`src/rtl/pe_edge_sequencer.sv`:
```
// rtl/pe_edge_sequencer.sv - PE edge address, block and channel sequencer for the systolic conv array
// One job per start pulse: psum-in wraps walk blocks/channels, the last psum-out block closes the job.
module pe_edge_sequencer #(
   parameter int W_GROUP = 4,
   parameter int O_GROUP = 4,
   parameter int I_GROUP = W_GROUP + O_GROUP - 1,
   parameter int W_AW    = 2,
   parameter int O_AW    = 2,
   parameter int I_AW    = 3,
   parameter int BLK_CNT = 4,
   parameter int BLK_W   = 3,
   parameter int CH_CNT  = 2,
   parameter int CH_W    = 1
) (
   input  logic             clk,
   input  logic             sclr,
   input  logic             clk_en,
   input  logic             start,
   input  logic             en_w,
   input  logic             en_i,
   input  logic             en_o_in,
   input  logic             en_o_out,
   output logic [W_AW-1:0]  w_addr,
   output logic [I_AW-1:0]  i_addr,
   output logic [O_AW-1:0]  o_in_addr,
   output logic [O_AW-1:0]  o_out_addr,
   output logic [BLK_W-1:0] o_in_blk,
   output logic [BLK_W-1:0] o_out_blk,
   output logic [CH_W-1:0]  ch_idx,
   output logic             psum_first,
   output logic             psum_last,
   output logic             busy,
   output logic             done,
   output logic             err
);
   localparam logic [W_AW-1:0]  W_LAST   = W_AW'(W_GROUP - 1);
   localparam logic [I_AW-1:0]  I_LAST   = I_AW'(I_GROUP - 1);
   localparam logic [O_AW-1:0]  O_LAST   = O_AW'(O_GROUP - 1);
   localparam logic [BLK_W-1:0] BLK_LAST = BLK_W'(BLK_CNT - 1);
   localparam logic [CH_W-1:0]  CH_LAST  = CH_W'(CH_CNT - 1);

   typedef enum logic [1:0] {S_IDLE, S_RUN, S_DRAIN, S_DONE} state_t;

   state_t           r_state;
   state_t           w_state_nxt;
   logic [W_AW-1:0]  r_w_addr;
   logic [I_AW-1:0]  r_i_addr;
   logic [O_AW-1:0]  r_o_in_addr;
   logic [O_AW-1:0]  r_o_out_addr;
   logic [BLK_W-1:0] r_o_in_blk;
   logic [BLK_W-1:0] r_o_out_blk;
   logic [CH_W-1:0]  r_ch_idx;
   logic             r_out_fin;
   logic             r_err;

   logic w_any_en;
   logic w_in_wrap;
   logic w_out_wrap;
   logic w_in_blk_last;
   logic w_ch_last;
   logic w_final_in;
   logic w_out_fin_set;
   logic w_acc_wio;
   logic w_acc_in;
   logic w_clear;
   logic w_err_set;
   logic w_err_clr;

   assign w_any_en      = en_w | en_i | en_o_in | en_o_out;
   assign w_in_wrap     = en_o_in && (r_o_in_addr == O_LAST);
   assign w_out_wrap    = en_o_out && (r_o_out_addr == O_LAST);
   assign w_in_blk_last = (r_o_in_blk == BLK_LAST);
   assign w_ch_last     = (r_ch_idx == CH_LAST);
   assign w_final_in    = w_in_wrap && w_in_blk_last && w_ch_last;
   assign w_out_fin_set = w_out_wrap && (r_o_out_blk == BLK_LAST) && w_ch_last;

   always_comb begin
      w_state_nxt = r_state;
      w_acc_wio   = 1'b0;
      w_acc_in    = 1'b0;
      w_clear     = 1'b0;
      w_err_set   = 1'b0;
      w_err_clr   = 1'b0;
      case (r_state)
         S_IDLE: begin
            if (start) begin
               w_clear     = 1'b1;
               w_err_clr   = 1'b1;
               w_state_nxt = S_RUN;
            end else if (w_any_en) begin
               w_err_set = 1'b1;
            end
         end
         S_RUN: begin
            w_acc_wio = 1'b1;
            w_acc_in  = 1'b1;
            if (w_final_in) w_state_nxt = S_DRAIN;
         end
         S_DRAIN: begin
            w_acc_wio = 1'b1;
            if (en_o_in) w_err_set = 1'b1;
            if (r_out_fin || w_out_fin_set) w_state_nxt = S_DONE;
         end
         S_DONE: begin
            if (w_any_en) w_err_set = 1'b1;
            w_state_nxt = S_IDLE;
         end
         default: w_state_nxt = S_IDLE;
      endcase
   end

   always_ff @(posedge clk) begin
      if (sclr) begin
         r_state <= S_IDLE;
      end else if (clk_en) begin
         r_state <= w_state_nxt;
      end
   end

   // The channel index saturates on the final in-wrap so psum_last stays valid while draining.
   always_ff @(posedge clk) begin
      if (sclr) begin
         r_w_addr     <= '0;
         r_i_addr     <= '0;
         r_o_in_addr  <= '0;
         r_o_out_addr <= '0;
         r_o_in_blk   <= '0;
         r_o_out_blk  <= '0;
         r_ch_idx     <= '0;
         r_out_fin    <= 1'b0;
         r_err        <= 1'b0;
      end else if (clk_en) begin
         if (w_clear) begin
            r_w_addr     <= '0;
            r_i_addr     <= '0;
            r_o_in_addr  <= '0;
            r_o_out_addr <= '0;
            r_o_in_blk   <= '0;
            r_o_out_blk  <= '0;
            r_ch_idx     <= '0;
            r_out_fin    <= 1'b0;
         end else begin
            if (w_acc_wio && en_w)
               r_w_addr <= (r_w_addr == W_LAST) ? '0 : r_w_addr + 1'b1;
            if (w_acc_wio && en_i)
               r_i_addr <= (r_i_addr == I_LAST) ? '0 : r_i_addr + 1'b1;
            if (w_acc_in && en_o_in) begin
               r_o_in_addr <= (r_o_in_addr == O_LAST) ? '0 : r_o_in_addr + 1'b1;
               if (w_in_wrap) begin
                  if (w_in_blk_last) begin
                     r_o_in_blk <= '0;
                     if (!w_ch_last) r_ch_idx <= r_ch_idx + 1'b1;
                  end else begin
                     r_o_in_blk <= r_o_in_blk + 1'b1;
                  end
               end
            end
            if (w_acc_wio && en_o_out) begin
               r_o_out_addr <= (r_o_out_addr == O_LAST) ? '0 : r_o_out_addr + 1'b1;
               if (w_out_wrap)
                  r_o_out_blk <= (r_o_out_blk == BLK_LAST) ? '0 : r_o_out_blk + 1'b1;
            end
            if (w_acc_wio && w_out_fin_set) r_out_fin <= 1'b1;
         end
         if (w_err_clr) begin
            r_err <= 1'b0;
         end else if (w_err_set) begin
            r_err <= 1'b1;
         end
      end
   end

   assign w_addr     = r_w_addr;
   assign i_addr     = r_i_addr;
   assign o_in_addr  = r_o_in_addr;
   assign o_out_addr = r_o_out_addr;
   assign o_in_blk   = r_o_in_blk;
   assign o_out_blk  = r_o_out_blk;
   assign ch_idx     = r_ch_idx;
   assign psum_first = (r_ch_idx == '0);
   assign psum_last  = w_ch_last;
   assign busy       = (r_state == S_RUN) || (r_state == S_DRAIN);
   assign done       = (r_state == S_DONE);
   assign err        = r_err;
endmodule

```
`config.mk`:
```
export PLATFORM = ihp-sg13g2
export DESIGN_NAME = pe_edge_sequencer
export DESIGN_NICKNAME = d
export VERILOG_FILES = /design/src/rtl/pe_edge_sequencer.sv
export SDC_FILE = /design/constraint.sdc
export NUM_CORES = 1
export LEC_CHECK = 0
export BUFFER_PORTS_ARGS = -buffer_cell sg13g2_buf_2
export CAP_MARGIN = 20
export CORE_UTILIZATION = 54
export DETAILED_ROUTE_END_ITERATION = 12
export GPL_ROUTABILITY_DRIVEN = 0
export HOLD_SLACK_MARGIN = 0.1
export PLACE_DENSITY = 0.8
export SYNTH_ARGS = -nofsm -noshare
export SYNTH_HDL_FRONTEND = slang
export SYNTH_SLANG_ARGS = --single-unit
```
`constraint.sdc`:
```
create_clock -name clk -period 1.3 [get_ports clk]
set_input_delay 0.195 -clock clk [delete_from_list [all_inputs] [get_ports clk]]
set_output_delay 0.195 -clock clk [all_outputs]
set_load 0.005 [all_outputs]
```
`ihp-sg13g2_excerpts/config.mk`:
```
# From ihp-sg13g2/config.mk (excerpt)
# A value set with ?= is a default, which the design's own settings replace.
export DONT_USE_CELLS += \
sg13g2_lgcp_1 \
sg13g2_sighold \
sg13g2_slgcp_1 \
sg13g2_dfrbp_2
export IO_PLACER_V ?= Metal2
export IO_PLACER_H ?= Metal3
export MIN_ROUTING_LAYER    ?= Metal2
export MAX_ROUTING_LAYER    ?= Metal5
```
`ihp-sg13g2_excerpts/tech.lef`:
```
# From ihp-sg13g2/lef/sg13g2_tech.lef (excerpt)
LAYER Metal2
  TYPE ROUTING ;
  DIRECTION VERTICAL ;
  PITCH 0.48 ;
  WIDTH 0.20 ;
END Metal2
LAYER Metal3
  TYPE ROUTING ;
  DIRECTION HORIZONTAL ;
  PITCH 0.42 ;
  WIDTH 0.20 ;
END Metal3
LAYER Metal4
  TYPE ROUTING ;
  DIRECTION VERTICAL ;
  PITCH 0.48 ;
  WIDTH 0.20 ;
END Metal4
LAYER Metal5
  TYPE ROUTING ;
  DIRECTION HORIZONTAL ;
  PITCH 0.42 ;
  WIDTH 0.20 ;
END Metal5
# From ihp-sg13g2/lef/sg13g2_stdcell.lef (excerpt)
SITE CoreSite
  CLASS CORE ;
  SIZE 0.48 BY 3.78 ;
END CoreSite
```
`ihp-sg13g2_excerpts/setRC.tcl`:
```
# From ihp-sg13g2/setRC.tcl (excerpt)
# kohm/um and pF/um, for estimates until the routed wires are extracted.
set_layer_rc -layer Metal2 -resistance 2.53519E-03 -capacitance 1.69121E-04
set_layer_rc -layer Metal3 -resistance 1.54329E-03 -capacitance 1.82832E-04
set_layer_rc -layer Metal4 -resistance 6.31424E-04 -capacitance 1.66454E-04
set_layer_rc -layer Metal5 -resistance 6.84051E-04 -capacitance 8.57431E-05
set_wire_rc -signal -resistance 2.07259E-03 -capacitance 1.73072E-04
set_wire_rc -clock -resistance 2.48603E-03 -capacitance 1.44812E-04
```
`ihp-sg13g2_excerpts/cells.lib`:
```
/* Excerpt of the cell library that the flow read, with its values unchanged. It holds, for a
   selection of cell families, the type with the most instances after synthesis of the first run.
   Some cells of the worst setup path after layout of the first run are included. Delay tables are
   given for some arcs of that path, cut to the rows and columns near its slews and loads. Where
   several tables fit an arc's edges, the slowest sets its delay; tables that set no delay on this
   path are left out. The other tables are samples, cut to their first index points. Everything else
   is left out. */
/* ihp-sg13g2/lib/sg13g2_stdcell_typ_1p20V_25C.lib */
library (sg13g2_stdcell_typ_1p20V_25C) {
  delay_model : table_lookup;
  capacitive_load_unit (1,pf);
  leakage_power_unit : "1pW";
  time_unit : "1ns";
  voltage_unit : "1V";
  nom_temperature : 25;
  nom_voltage : 1.2;
  operating_conditions (sg13g2_stdcell_typ_1p20V_25C) {
    process : 1;
    temperature : 25;
    voltage : 1.2;
  }
  lu_table_template (TIMING_DELAY_7x7ds1) {
    variable_1 : input_net_transition;
    variable_2 : total_output_net_capacitance;
  }
  power_lut_template (passive_POWER_7x1ds1) {
    variable_1 : input_transition_time;
  }
  cell (sg13g2_a21oi_1) {
    area : 9.072;
    cell_leakage_power : 114.477;
    pin (Y) {
      direction : "output";
      function : "!((A1*A2)+B1)";
      max_capacitance : 0.3;
    }
    pin (A1) {
      direction : "input";
      capacitance : 0.00301392;
    }
    pin (A2) {
      direction : "input";
      capacitance : 0.00304949;
    }
    pin (B1) {
      direction : "input";
      capacitance : 0.00287829;
    }
  }
  cell (sg13g2_dfrbpq_1) {
    area : 48.9888;
    cell_leakage_power : 510.516;
    pin (Q) {
      direction : "output";
      function : "IQ";
      max_capacitance : 0.3;
      timing () {
        related_pin : "CLK";
        timing_sense : non_unate;
        timing_type : rising_edge;
        cell_rise (TIMING_DELAY_7x7ds1) {
          index_1 ("0.0186, 0.0966, 0.174");
          index_2 ("0.001, 0.0234");
          values ( \
            "0.156312, 0.221556", \
            "0.193883, 0.259702", \
            "0.219552, 0.28525" \
          );
        }
      }
    }
    pin (CLK) {
      direction : "input";
      capacitance : 0.00276968;
      internal_power () {
        rise_power (passive_POWER_7x1ds1) {
          index_1 ("0.0186, 0.0966");
          values ( \
            "0.0110468, 0.0106605" \
          );
        }
      }
    }
    pin (D) {
      direction : "input";
      capacitance : 0.00141962;
    }
    pin (RESET_B) {
      direction : "input";
      capacitance : 0.00508666;
    }
    ff (IQ,IQN) {
      clear : "RESET_B'";
      clocked_on : "CLK";
      next_state : "D";
    }
  }
  cell (sg13g2_nand3_1) {
    area : 9.072;
    cell_leakage_power : 87.1848;
    pin (Y) {
      direction : "output";
      function : "!(A*B*C)";
      max_capacitance : 0.3;
      timing () {
        related_pin : "C";
        timing_sense : negative_unate;
        timing_type : combinational;
        cell_fall (TIMING_DELAY_7x7ds1) {
          index_1 ("0.174, 0.3294");
          index_2 ("0.001, 0.0234, 0.039");
          values ( \
            "0.099889, 0.250183, 0.344842", \
            "0.123249, 0.295429, 0.395541" \
          );
        }
      }
    }
    pin (A) {
      direction : "input";
      capacitance : 0.00287977;
    }
    pin (B) {
      direction : "input";
      capacitance : 0.00300949;
    }
    pin (C) {
      direction : "input";
      capacitance : 0.00297917;
    }
  }
  cell (sg13g2_o21ai_1) {
    area : 9.072;
    cell_leakage_power : 126.64;
    pin (Y) {
      direction : "output";
      function : "!((A1+A2)*B1)";
      max_capacitance : 0.3;
      timing () {
        related_pin : "B1";
        timing_sense : negative_unate;
        timing_type : combinational;
        when : "(!A1 * A2)";
        cell_rise (TIMING_DELAY_7x7ds1) {
          index_1 ("0.0186, 0.0966");
          index_2 ("0.001, 0.0234, 0.039");
          values ( \
            "0.0262113, 0.103863, 0.156151", \
            "0.049992, 0.147256, 0.200681" \
          );
        }
      }
    }
    pin (A1) {
      direction : "input";
      capacitance : 0.00337155;
    }
    pin (A2) {
      direction : "input";
      capacitance : 0.0033406;
    }
    pin (B1) {
      direction : "input";
      capacitance : 0.00320963;
    }
  }
  cell (sg13g2_or4_1) {
    area : 14.5152;
    pin (X) {
      direction : "output";
      function : "(A+B+C+D)";
      max_capacitance : 0.3;
      timing () {
        related_pin : "D";
        timing_sense : positive_unate;
        timing_type : combinational;
        cell_fall (TIMING_DELAY_7x7ds1) {
          index_1 ("0.174, 0.3294");
          index_2 ("0.001, 0.0234");
          values ( \
            "0.190548, 0.278023", \
            "0.228767, 0.317814" \
          );
        }
      }
    }
    pin (A) {
      direction : "input";
      capacitance : 0.00258785;
    }
    pin (B) {
      direction : "input";
      capacitance : 0.00249715;
    }
    pin (C) {
      direction : "input";
      capacitance : 0.00246439;
    }
    pin (D) {
      direction : "input";
      capacitance : 0.00238229;
    }
  }
  cell (sg13g2_xor2_1) {
    area : 14.5152;
    pin (X) {
      direction : "output";
      function : "(A^B)";
      max_capacitance : 0.3;
      timing () {
        related_pin : "A";
        timing_sense : positive_unate;
        timing_type : combinational;
        when : "!B";
        cell_rise (TIMING_DELAY_7x7ds1) {
          index_1 ("0.0966, 0.174, 0.3294");
          index_2 ("0.001, 0.0234");
          values ( \
            "0.108702, 0.241829", \
            "0.133612, 0.266107", \
            "0.170334, 0.302101" \
          );
        }
      }
    }
    pin (A) {
      direction : "input";
      capacitance : 0.00574527;
    }
    pin (B) {
      direction : "input";
      capacitance : 0.00513561;
    }
  }
}
```
---- After elaboration in Yosys (flattened, before gate mapping) ----
Cells that the tools add are included.
storage, ports and cells
  flip-flop bits (word level) ............. 20
  bits in latches ......................... 0
  RAM bits ................................ 0
  memory bits (read-only) ................. 0
  input port bits ......................... 8
  output and inout port bits .............. 21
  word-level logic and storage cells ...... 108
  memories kept ........................... 0
operators by class
  add/sub/neg operators ................... 7
  $mul .................................... 0
  div/mod/pow operators ................... 0
  magnitude comparators ................... 0
  equal/unequal tests ..................... 12
  shift-type cells ........................ 0
  mux-type cells .......................... 41
  bitwise gates (word level) .............. 4
  reduce and logical (&&, ||, !) cells .... 34
operator list
  operator                                              count
  2-to-1 mux 3 bit                                      11
  2-to-1 mux 2 bit                                      12
  nonzero test 2 bit                                    9
  2-to-1 mux 1 bit                                      16
  AND reduction 2 bit                                   6
  logical AND 1 bit                                     11
  equality test 2 bit (second input constant)           5
  adder 3 x 1 -> 3 bit (second input constant)          3
  one-hot mux 2 bit (4 select lines)                    1
  AND reduction 4 bit                                   2
  adder 2 x 1 -> 2 bit (second input constant)          3
  equality test 3 x 2 -> 1 bit (second input constant)  2
  != test 2 bit (second input constant)                 3
  AND reduction 3 bit                                   2
  equality test 3 bit (second input constant)           1
  OR 1 bit                                              3
  one-hot mux 1 bit (3 select lines)                    1
  equality test 2 x 1 -> 1 bit (second input constant)  1
  logical NOT 2 bit                                     1
  logical OR 1 bit                                      2
  OR reduction 2 bit                                    1
  adder 1 bit (second input constant)                   1
  NOT 1 bit                                             1

---- Logic depth before layout (Yosys ltp) ----
Gate-level depths: netlist of the first run.
  depth in word-level cells ............... 8
  mapped depth ............................ 6
  gate-level depth less buffers ........... 4

---- Worst setup path after synthesis of the first run ----
OpenSTA, ideal clock, no wires.
  path type ............................... reg-to-reg
  from .................................... reg r_state[0]
  to ...................................... reg r_i_addr[2], in the netlist i_addr[2]
  library setup time ...................... 0.128 ns
  data arrival time ....................... 0.839 ns
  data required time ...................... 1.172 ns
  slack ................................... 0.333 ns
  cell stages (with the launch flop) ...... 7
  buffers on the path ..................... 2
  period minus slack after synthesis ...... 0.967 ns
  cells stage by stage .................... dfrbpq_1 > buf_8 > xor2_1 > buf_8 > and3_1 > nand3_1 > o21ai_1
on the way
  word-level cells in the longest chain between the ends .. 6
  elaborated cells on any way between the ends .. 10
  classes of those cells .................. eq/ne (2); mux (3); reduce/logical (5)
RTL lines
  item                                                                 RTL line  text
  start, declared                                                      44        state_t r_state;
  start signal, assigned                                               116       r_state <= w_state_nxt;
  equality test 2 x 1 -> 1 bit or equality test 2 bit (tied branches)  84        case (r_state)
  OR reduction 2 bit (no source line)                                  n/a
  2-to-1 mux 1 bit                                                     84
  logical AND 1 bit                                                    145       if (w_acc_wio && en_i)
  nonzero test 2 bit (no source line)                                  n/a
  AND reduction 2 bit (no source line)                                 n/a
  end signal, assigned                                                 146       r_i_addr <= (r_i_addr == I_LAST) ? '0 : r_i_addr + 1'b1;
  end, declared                                                        47        logic [I_AW-1:0] r_i_addr;
Several ways; a longest one is shown, not always the timed one.
A chain may end at the register's enable or synchronous reset.

---- Final worst setup path of the first run ----
  from .................................... reg r_state[1]
  to ...................................... reg r_o_out_addr[1], in the netlist o_out_addr[1]
on the way
  word-level cells in the longest chain between the ends .. 6
  elaborated cells on any way between the ends .. 10
  classes of those cells .................. eq/ne (2); mux (3); reduce/logical (5)
RTL lines
  item                                                                 RTL line  text
  equality test 2 x 1 -> 1 bit or equality test 2 bit (tied branches)  84
  OR reduction 2 bit (no source line)                                  n/a
  2-to-1 mux 1 bit                                                     84
  logical AND 1 bit                                                    158       if (w_acc_wio && en_o_out) begin
  nonzero test 2 bit (no source line)                                  n/a
  AND reduction 2 bit (no source line)                                 n/a
  end signal, assigned                                                 159       r_o_out_addr <= (r_o_out_addr == O_LAST) ? '0 : r_o_out_addr + 1'b1;
  end, declared                                                        49        logic [O_AW-1:0] r_o_out_addr;
Several ways; a longest one is shown, not always the timed one.

---- The excerpt's cells in the synthesized netlist of the first run ----
instances and area
  library cell      count  total area (um2)
  dfrbpq_1          20     979.8
  nand3_1           14     127.0
  a21oi_1           11     99.8
  o21ai_1           11     99.8
  or4_1             2      29.0
  xor2_1            2      29.0
  other types (20)  83     790.9
  total             143    2155.4

---- Cell delays on the worst setup path of the routed design of the first run ----
Loads are pin plus wire capacitance. Wire resistance can move a delay away from a plain table lookup.
launch
  path type ............................... reg-to-reg
  clock arrival at the launching flip-flop .. 0.1903 ns
arc by arc
  library cell  pins      transitions   wire delay to the input (ns)  slew at the input (ns)  output load (pF)  cell delay (ns)
  dfrbpq_1      CLK to Q  rise to rise  0.0000                        0.0594                  0.0234            0.2412
  xor2_1        A to X    rise to rise  0.0002                        0.1009                  0.0210            0.2290
  nand3_1       C to Y    rise to fall  0.0002                        0.1974                  0.0215            0.2438
  or4_1         D to X    fall to fall  0.0001                        0.2062                  0.0038            0.2093
  o21ai_1       B1 to Y   fall to rise  0.0000                        0.0463                  0.0044            0.0474
at the end point
  data arrival time ....................... 1.1616 ns
  data required time ...................... 1.3543 ns
  slack ................................... 0.1927 ns

==> impl_metrics.json, run 1 <==
{
  "run_status": "complete, no violations",
  "yosys_warnings": 1,
  "synth.distinct_cells": 26,
  "dieArea_mm2": 0.009639,
  "ctsHtreeMaxLevel": 2,
  "fp.dieW_um": 98.18,
  "clock_path_buffers": 2,
  "initialDrtViolationCount": 96,
  "final_setup_tns_ps": 0,
  "pin_count_of_the_biggest_net_entering_global_routing": 9,
  "postCtsHoldBufs": 0,
  "io_buffer_count": 28,
  "setup.worst_path.start_class": "register",
  "critical_path_class": "register to register",
  "fp.coreArea_mm2": 0.003803,
  "first_pass_grt_wire_length_um": 7077,
  "slew-limit-headroom_pct": 90.77,
  "tritoncts": "done",
  "ir_drop_worst_case_vdd_mv": 3.327,
  "fin_util_pct": 67.08,
  "clock-skew-final_ps": 7.848,
  "post-route-period-util_pct": 85.18,
  "vias_in_the_first_global_route": 1142,
  "syn_inst": 143,
  "detailedRoute.firstPassIterationCount": 4,
  "p_int_mw": 0.9627,
  "detail_route.vias_per_cell": 5.766,
  "fanout_violations": 0,
  "floorplan.tapcells": 0,
  "cp_top_family": "simple AND/OR/NAND/NOR gates",
  "design.portCount": 29,
  "critPathMaxStageDelay_ps": 240,
  "cts_made_buffers": 5,
  "clk_pin_slew_worst_paths_ps": 60,
  "drt_drc_violations_left": 0,
  "synth_sequential_area_ratio_pct": 45.46,
  "nFillCells": 221,
  "finish.cell_count_without_fillers": 197,
  "min_period_ps": 1107,
  "die_height_um": 98.18,
  "unrepaired_setup_endpoints_after_global_routing": "false",
  "power.combinational.fraction_pct": 10.2,
  "path_buf_inv": 0,
  "crit_required_ps": 1350,
  "final_nets": 207,
  "most_common_cell_after_layout_fill_and_taps_aside": "buf_2",
  "clockRootBuffer": "buf_2",
  "hpwl_um": 3477,
  "vias": 1136,
  "power.static_leakage_nw": 84.27,
  "power.total_mw": 1.177,
  "power_per_cell_area_mw_per_mm2": 461.6,
  "insertion_delay_ps": 190,
  "drt-total-wl_um": 4327,
  "max_freq_mhz": 903.1,
  "ctsResizeCount": 0,
  "ys_seq_elements": 20,
  "row_count": 16,
  "syn_to_final_growth_pct": 18.35,
  "count_of_pins_over_their_slew_limit": 0,
  "dpl.cell_count": 192,
  "critical_path_arrival_ps": 1160,
  "initial_core_util_pct": 56.68,
  "clock_sink_count": 20,
  "antenna_cells": 0,
  "path_cells": "xor2_1 -> nand3_1 -> or4_1 -> o21ai_1",
  "worstPathMaxFanout": 6,
  "hold_viol": 0,
  "setup-violations-final": 0,
  "final_layout_size_suffix_gt1_share_pct": 17.77,
  "cap_viol_max_count": 0,
  "critPathSlowestCell": "dfrbpq_1",
  "netSwitchingPower_mw": 0.2146,
  "worstSetupEndpointType": "register",
  "hold_path.class": "input port to register",
  "grt.total_usage_pct": 6.782,
  "post_syn_area_per_cell_um2": 15.07,
  "tightestPinTransition_ps": 231.4,
  "routed_wire_length_per_instance_um": 21.96,
  "globalRoute.totalOverflow": 0,
  "synth.cell_area_mm2": 0.002156,
  "power.share.switching_pct": 18.23,
  "antenna_violations_before_repair": 0,
  "share_seq_of_total_power_pct": 72.4,
  "share_clk_of_total_power_pct": 17.5,
  "cts_post_setup_buffers_inserted": 0,
  "layout_common_cells": "buf_2, dfrbpq_1, tiehi",
  "hold_ws_ps": 163.4,
  "ant_nets": 0
}
logic make-up after synthesis:
| logic type | count (synthesis) | synth area share [%] |
|---|---|---|
| AOI/OAI and AO/OA | 28 | 12.62 |
| xor gates and xnor gates | 2 | 1.347 |
| buffers and inverters | 18 | 7.745 |
| DFF | 20 | 45.46 |
| other | 1 | 0.3367 |
| and+or+nand+nor | 74 | 32.49 |
stage by stage:
stage	worst slack [ps]	instance area (um^2)
after floorplan	333.3	2293
after detailed placement	235.7	2506
after CTS	205.2	2551
final	192.7	2551
after global routing	115.2	2551
after global placement	271.9	2506
routing by layer:
metal	GRT usage (%)	vias up	wire length (um)
Metal1	-	605	-
Metal2	18.93	493	2442
Metal3	9.439	38	1707
Metal4	0	0	178
Metal5	0	-	0
state kept, by name (all words and copies together) (netlist names), 2 cells and up:
name and count:
i_addr 3, o_in_addr 2, o_in_blk 3, o_out_addr 2, o_out_blk 3, r_state 2
w_addr 2
area by class of cell:
class	instances	area, um^2	share of cell area (%)
repair buffers	37	319.3	12.52
flip-flops and latches	20	979.8	38.41
multi-input cells	104	1002	39.26
tie cells	20	145.2	5.690
inverters	11	59.88	2.347
clock buffers	5	45.36	1.778
synth_stat cells:
master	count	area share (%)
buf_4	1	0.67
buf_1	3	1.0
dfrbpq_1	20	45
or2_1	4	1.7
inv_1	11	2.8
nand3b_1	3	1.8
and2_1	2	0.84
buf_8	3	3.3
and3_1	3	1.8
tiehi	1	0.34
a21oi_2	2	1.3
o21ai_1	11	4.6
and4_1	1	0.67
a21oi_1	11	4.6
nor2_1	6	2.0
nand2_1	11	3.7
nor3_1	6	2.5
a22oi_1	4	2.0
nor2b_1	5	2.1
or3_1	1	0.59
nand4_1	5	2.5
nor4_1	5	2.5
nand3_1	14	5.9
xor2_1	2	1.3
nand2b_1	6	2.5
or4_1	2	1.3
power groups by stage:
| stage | logic [mW] | registers (mW) | clock network (mW) |
|---|---|---|---|
| CTS | 0.118 | 0.851 | 0.212 |
| floorplan | 0.0931 | 0.864 | 0 |
| global placement | 0.115 | 0.865 | 0 |
| global route | 0.134 | 0.851 | 0.237 |
| finish | 0.120 | 0.852 | 0.206 |
| detailed placement | 0.117 | 0.866 | 0 |
path summary, 6_finish.rpt:
kind | startpoint | to | slack, ps | depth (start not counted)
setup / recovery | r_state[1] | o_out_addr[1] | 190 | 4
hold / removal | sclr | o_in_blk[0] | 160 | 2
setup reg to reg | r_state[1] | o_out_addr[1] | 190 | 4
hold reg to reg | r_out_fin | r_out_fin | 290 | 2
(Power assumes the default switching activity.)
==> run 2, diff against run 1 <==
--- a/config.mk
+++ b/config.mk
@@ -10,8 +10,8 @@
 export CORE_UTILIZATION = 54
 export DETAILED_ROUTE_END_ITERATION = 12
 export GPL_ROUTABILITY_DRIVEN = 0
-export HOLD_SLACK_MARGIN = 0.1
-export PLACE_DENSITY = 0.8
+export HOLD_SLACK_MARGIN = 0.02
+export PLACE_DENSITY_LB_ADDON = 0.25
 export SYNTH_ARGS = -nofsm -noshare
 export SYNTH_HDL_FRONTEND = slang
 export SYNTH_SLANG_ARGS = --single-unit
==> run 2 against run 1 <==
  * Clock-buffer cell count stayed put
  * Hold slack better by 120 ps
  * Sequential power hardly changed
  * Die area stayed put
  * Clock skew is 9.4 ps higher
  * Utilization stayed put
  * Non-clock buffer count stayed put
  * Clock power hardly changed
  * Design area stayed put
  * First-iteration DRC count is 7.3% lower
  * Sequential share of layout area stayed put
==> impl_metrics.json, run 2 (synthesized netlist as in run 1, its figures left out) <==
{
  "initial_core_util_pct": 56.68,
  "cts_post_setup_buffers_inserted": 0,
  "top_usage_layer": "Metal2",
  "worst-path-stages": 5,
  "hold_path.class": "input port to register",
  "r2r.worst_path.cells": 5,
  "design.portCount": 29,
  "cap_viol_max_count": 0,
  "layout_common_cells": "buf_2, dfrbpq_1, tiehi",
  "fin_util_pct": 67.08,
  "clock_path_buffers": 2,
  "critPathSlowestCell": "dfrbpq_1",
  "floorplan.tapcells": 0,
  "power_per_cell_area_mw_per_mm2": 462.3,
  "detail_route.vias_per_cell": 5.898,
  "design_area_mm2": 0.002551,
  "vias_in_the_first_global_route": 1114,
  "hold_depth": 4,
  "setup-violations-final": 0,
  "clk_pin_slew_worst_paths_ps": 70,
  "clock-skew-final_ps": 17.28,
  "detailedRoute.firstPassIterationCount": 4,
  "most_common_cell_after_layout_fill_and_taps_aside": "buf_2",
  "first_pass_grt_wire_length_um": 6789,
  "slew-limit-headroom_pct": 90.94,
  "rrSetupSlack_ps": 170,
  "clockRootBuffer": "buf_2",
  "route.layer.metal2.wl_um": 2272,
  "syn_to_final_growth_pct": 18.35,
  "wl_metal4_um": 225,
  "global_route_metal2_utilization_pct": 18.21,
  "crit_end": "o_in_blk[0]",
  "worstPathMaxFanout": 6,
  "tightestPinTransition_ps": 227.1,
  "routed_wl_metal3_um": 1732,
  "metal3_usage_pct": 9.362,
  "fraction_of_metal4_tracks_used_by_global_routing_pct": 0,
  "ctsHtreeMaxLevel": 2,
  "pin_count_of_the_biggest_net_entering_global_routing": 9,
  "ir_drop_worst_case_vdd_mv": 4.351,
  "final_setup_tns_ps": 0,
  "cts_made_buffers": 5,
  "row_count": 16,
  "setup.worst_path.start_class": "register",
  "path_cells": "buf_1 -> nand3b_1 -> or3_1 -> or2_1 -> a21oi_1",
  "power.static_leakage_nw": 91.00,
  "cp_top_family": "simple AND/OR/NAND/NOR gates",
  "ant_nets": 0,
  "globalRoute.totalOverflow": 0,
  "dieArea_mm2": 0.009639,
  "drt_drc_violations_left": 0,
  "min_period_ps": 1130,
  "drt-total-wl_um": 4229,
  "final_layout_size_suffix_gt1_share_pct": 17.77,
  "fanout_violations": 0,
  "critPathMaxStageDelay_ps": 240,
  "path_buf_inv": 1,
  "insertion_delay_ps": 210,
  "run_status": "complete, no violations",
  "power.total_mw": 1.179,
  "worstReg2RegEnd": "o_in_blk[0]",
  "postCtsHoldBufs": 0,
  "unrepaired_setup_endpoints_after_global_routing": "false",
  "final_nets": 207,
  "worstSetupEndpointType": "register",
  "hold_viol": 0,
  "nFillCells": 186,
  "antenna_cells": 0,
  "ctsResizeCount": 0,
  "max_freq_mhz": 885.2,
  "hpwl_um": 3407,
  "initialDrtViolationCount": 89,
  "fp.dieW_um": 98.18,
  "critical_path_class": "register to register",
  "antenna_violations_before_repair": 0,
  "clock_sink_count": 20,
  "crit_required_ps": 1380,
  "fp.coreArea_mm2": 0.003803,
  "post-route-period-util_pct": 86.90,
  "worstSetupStartpoint": "r_state[0]",
  "rr_startpoint": "r_state[0]",
  "critical_path_arrival_ps": 1210,
  "die_height_um": 98.18,
  "routed_wire_length_per_instance_um": 21.47,
  "tritoncts": "done",
  "count_of_pins_over_their_slew_limit": 0,
  "grt.total_usage_pct": 6.604,
  "post_dp_cell_area_mm2": 0.002491,
  "io_buffer_count": 28,
  "vias": 1162
}
[run 2: through the flow]
| step | hold slack, ps | worst slack, ps | std cells |
|---|---|---|---|
| after detailed placement | 281.7 | 180.8 | 190 |
| after global routing | 273.7 | 75.24 | 197 |
| after CTS | 276.2 | 130.2 | 195 |
| final | 282.9 | 170.3 | 197 |
| after global placement | 278.3 | 254.0 | 190 |
| after floorplan | 259.4 | 333.3 | 162 |
[run 2: cell type report]
cell class	instances	area, um^2	share of cell area (%)
clock buffer	5	45.36	1.778
inverter	11	59.88	2.347
multi-input combinational	104	1002	39.26
sequential	20	979.8	38.41
tie	20	145.2	5.690
timing repair buffer	37	319.3	12.52
[run 2: metal layers]
layer	up-vias	share of wire (%)
Metal1	605	-
Metal5	-	0
Metal3	48	41
Metal2	509	54
Metal4	0	5.3
[run 2: tightest hold or removal path, stage by stage]
cell	delay [ps]
buf_2	70
and3_1	90
nand2b_1	40
a21oi_1	50
[run 2: worst min-delay path by stage]
| stage | startpoint | endpoint | slack (ps) |
|---|---|---|---|
| 6_report | en_w | w_addr[0] | 280 |
| 5_1_grt | en_w | w_addr[0] | 270 |
| 4_1_cts | en_w | w_addr[0] | 280 |
| 3_5_place_dp | o_in_blk[2] | o_in_blk[2] | 280 |
| 3_3_place_gp | o_in_blk[2] | o_in_blk[2] | 280 |
| 2_1_floorplan | r_out_fin | r_out_fin | 260 |
[run 2: power breakdown]
group          switching [mW]  internal [mW]
clock network           0.130         0.0766
registers             0.00956          0.844
logic                  0.0759         0.0434
total                   0.215          0.964
==> run 3, diff against run 2 <==
--- a/config.mk
+++ b/config.mk
@@ -7,6 +7,7 @@
 export LEC_CHECK = 0
 export BUFFER_PORTS_ARGS = -buffer_cell sg13g2_buf_2
 export CAP_MARGIN = 20
+export CORE_MARGIN = 24
 export CORE_UTILIZATION = 54
 export DETAILED_ROUTE_END_ITERATION = 12
 export GPL_ROUTABILITY_DRIVEN = 0
==> run 3 against run 2 <==
  * Hold slack worse by 8.2 ps
  * Sequential cell count stayed put
  * Clock power is essentially flat
  * Largest cell class unchanged
  * Critical path depth unchanged
  * Fmax rose by 0.55%
  * Sequential share of layout area grew 0.28 points
==> impl_metrics.json, run 3 (synthesized netlist as in run 1, its figures left out) <==
{
  "final_nets": 204,
  "critical_path_class": "register to register",
  "setup.worst_path.start_class": "register",
  "antenna_cells": 0,
  "initial_core_util_pct": 56.68,
  "die_height_um": 111.2,
  "hold_path.class": "input port to register",
  "ctsHtreeMaxLevel": 2,
  "slew-limit-headroom_pct": 91.46,
  "grt.total_usage_pct": 5.253,
  "dpl.cell_count": 189,
  "row_count": 16,
  "unrepaired_setup_endpoints_after_global_routing": "false",
  "power.static_leakage_nw": 86.07,
  "routed_wire_length_per_instance_um": 22.56,
  "drt-total-wl_um": 4376,
  "pin_count_of_the_biggest_net_entering_global_routing": 9,
  "tritoncts": "done",
  "hold_viol": 0,
  "insertion_delay_ps": 190,
  "cts_post_setup_buffers_inserted": 0,
  "crit_required_ps": 1360,
  "run_status": "complete, no violations",
  "min_period_ps": 1124,
  "clockRootBuffer": "buf_2",
  "floorplan.tapcells": 0,
  "layout_common_cells": "buf_2, dfrbpq_1, tiehi",
  "detail_route.vias_per_cell": 5.948,
  "initialDrtViolationCount": 105,
  "detailedRoute.firstPassIterationCount": 4,
  "min-delay-start": "clk_en",
  "routed_wl_metal3_um": 1876,
  "clock_path_buffers": 2,
  "final_setup_tns_ps": 0,
  "cap_viol_max_count": 0,
  "antenna_violations_before_repair": 0,
  "power.total_mw": 1.173,
  "io_buffer_count": 28,
  "most_common_cell_after_layout_fill_and_taps_aside": "buf_2",
  "ant_nets": 0,
  "metal3_usage_pct": 7.746,
  "final.setup.worst_slack_ps": 176.5,
  "fraction_of_metal4_tracks_used_by_global_routing_pct": 0,
  "top_usage_layer": "Metal2",
  "wl_metal4_um": 262,
  "ir_drop_worst_case_vdd_mv": 3.928,
  "cts_made_buffers": 5,
  "global_route_metal2_utilization_pct": 14.04,
  "ctsResizeCount": 0,
  "worstPathMaxFanout": 7,
  "drt_drc_violations_left": 0,
  "fp.coreArea_mm2": 0.003803,
  "vias": 1154,
  "clock-skew-final_ps": 8.049,
  "setup-violations-final": 0,
  "fin_util_pct": 66.60,
  "count_of_pins_over_their_slew_limit": 0,
  "rr_startpoint": "r_state[1]",
  "design.portCount": 29,
  "finish.cell_count_without_fillers": 194,
  "first_pass_grt_wire_length_um": 6976,
  "route.layer.metal2.wl_um": 2236,
  "postCtsHoldBufs": 0,
  "fanout_violations": 0,
  "dpl_worst_slack_ps": 211.5,
  "clk_pin_slew_worst_paths_ps": 60,
  "syn_to_final_growth_pct": 17.51,
  "fp.dieW_um": 111.2,
  "final_layout_size_suffix_gt1_share_pct": 19.07,
  "worstSetupEndpointType": "register",
  "post-route-period-util_pct": 86.43,
  "tightestPinTransition_ps": 214.0,
  "nFillCells": 212,
  "globalRoute.totalOverflow": 0,
  "dieArea_mm2": 0.01236,
  "worstSetupStartpoint": "r_state[1]",
  "power_per_cell_area_mw_per_mm2": 463.2,
  "vias_in_the_first_global_route": 1105,
  "clock_sink_count": 20,
  "max_freq_mhz": 890.0,
  "hpwl_um": 3517,
  "critical_path_arrival_ps": 1180
}
run 3: cell type report:
class	count	area, um^2	share of cell area (%)
Clock buffer	5	45.36	1.791
Inverter	11	59.88	2.364
Multi-Input combinational cell	104	1002	39.54
Sequential cell	20	979.8	38.68
Tie cell	20	145.2	5.731
Timing Repair Buffer	34	301.2	11.89
run 3: power breakdown:
part	internal, mW	switching, mW
clock network	0.0766	0.128
logic	0.0415	0.0760
registers	0.844	0.00760
total	0.962	0.211
run 3: final timing paths:
check	endpoint	slack (ps)	depth (start not counted)
max	i_addr[2]	180	5
min	o_out_blk[1]	270	4
max reg2reg	i_addr[2]	180	5
min reg2reg	o_out_blk[2]	300	2
run 3: per-stage QoR:
step                instance area [um^2]  hold WS [ps]
finish                              2533         274.7
detailed placement                  2488         281.9
global placement                    2488         276.4
CTS                                 2533         256.3
floorplan                           2293         259.4
global route                        2533         259.9
run 3: critical path, stage by stage, from the launching register on:
cell	delay [ps]
dfrbpq_1	230
xor2_1	200
buf_2	160
and3_1	160
nand3_1	120
o21ai_1	110
run 3: metal layers:
layer,up-vias,share of wire [%]
Metal3,55,43
Metal2,497,51
Metal5,-,0
Metal4,0,6.0
Metal1,602,-
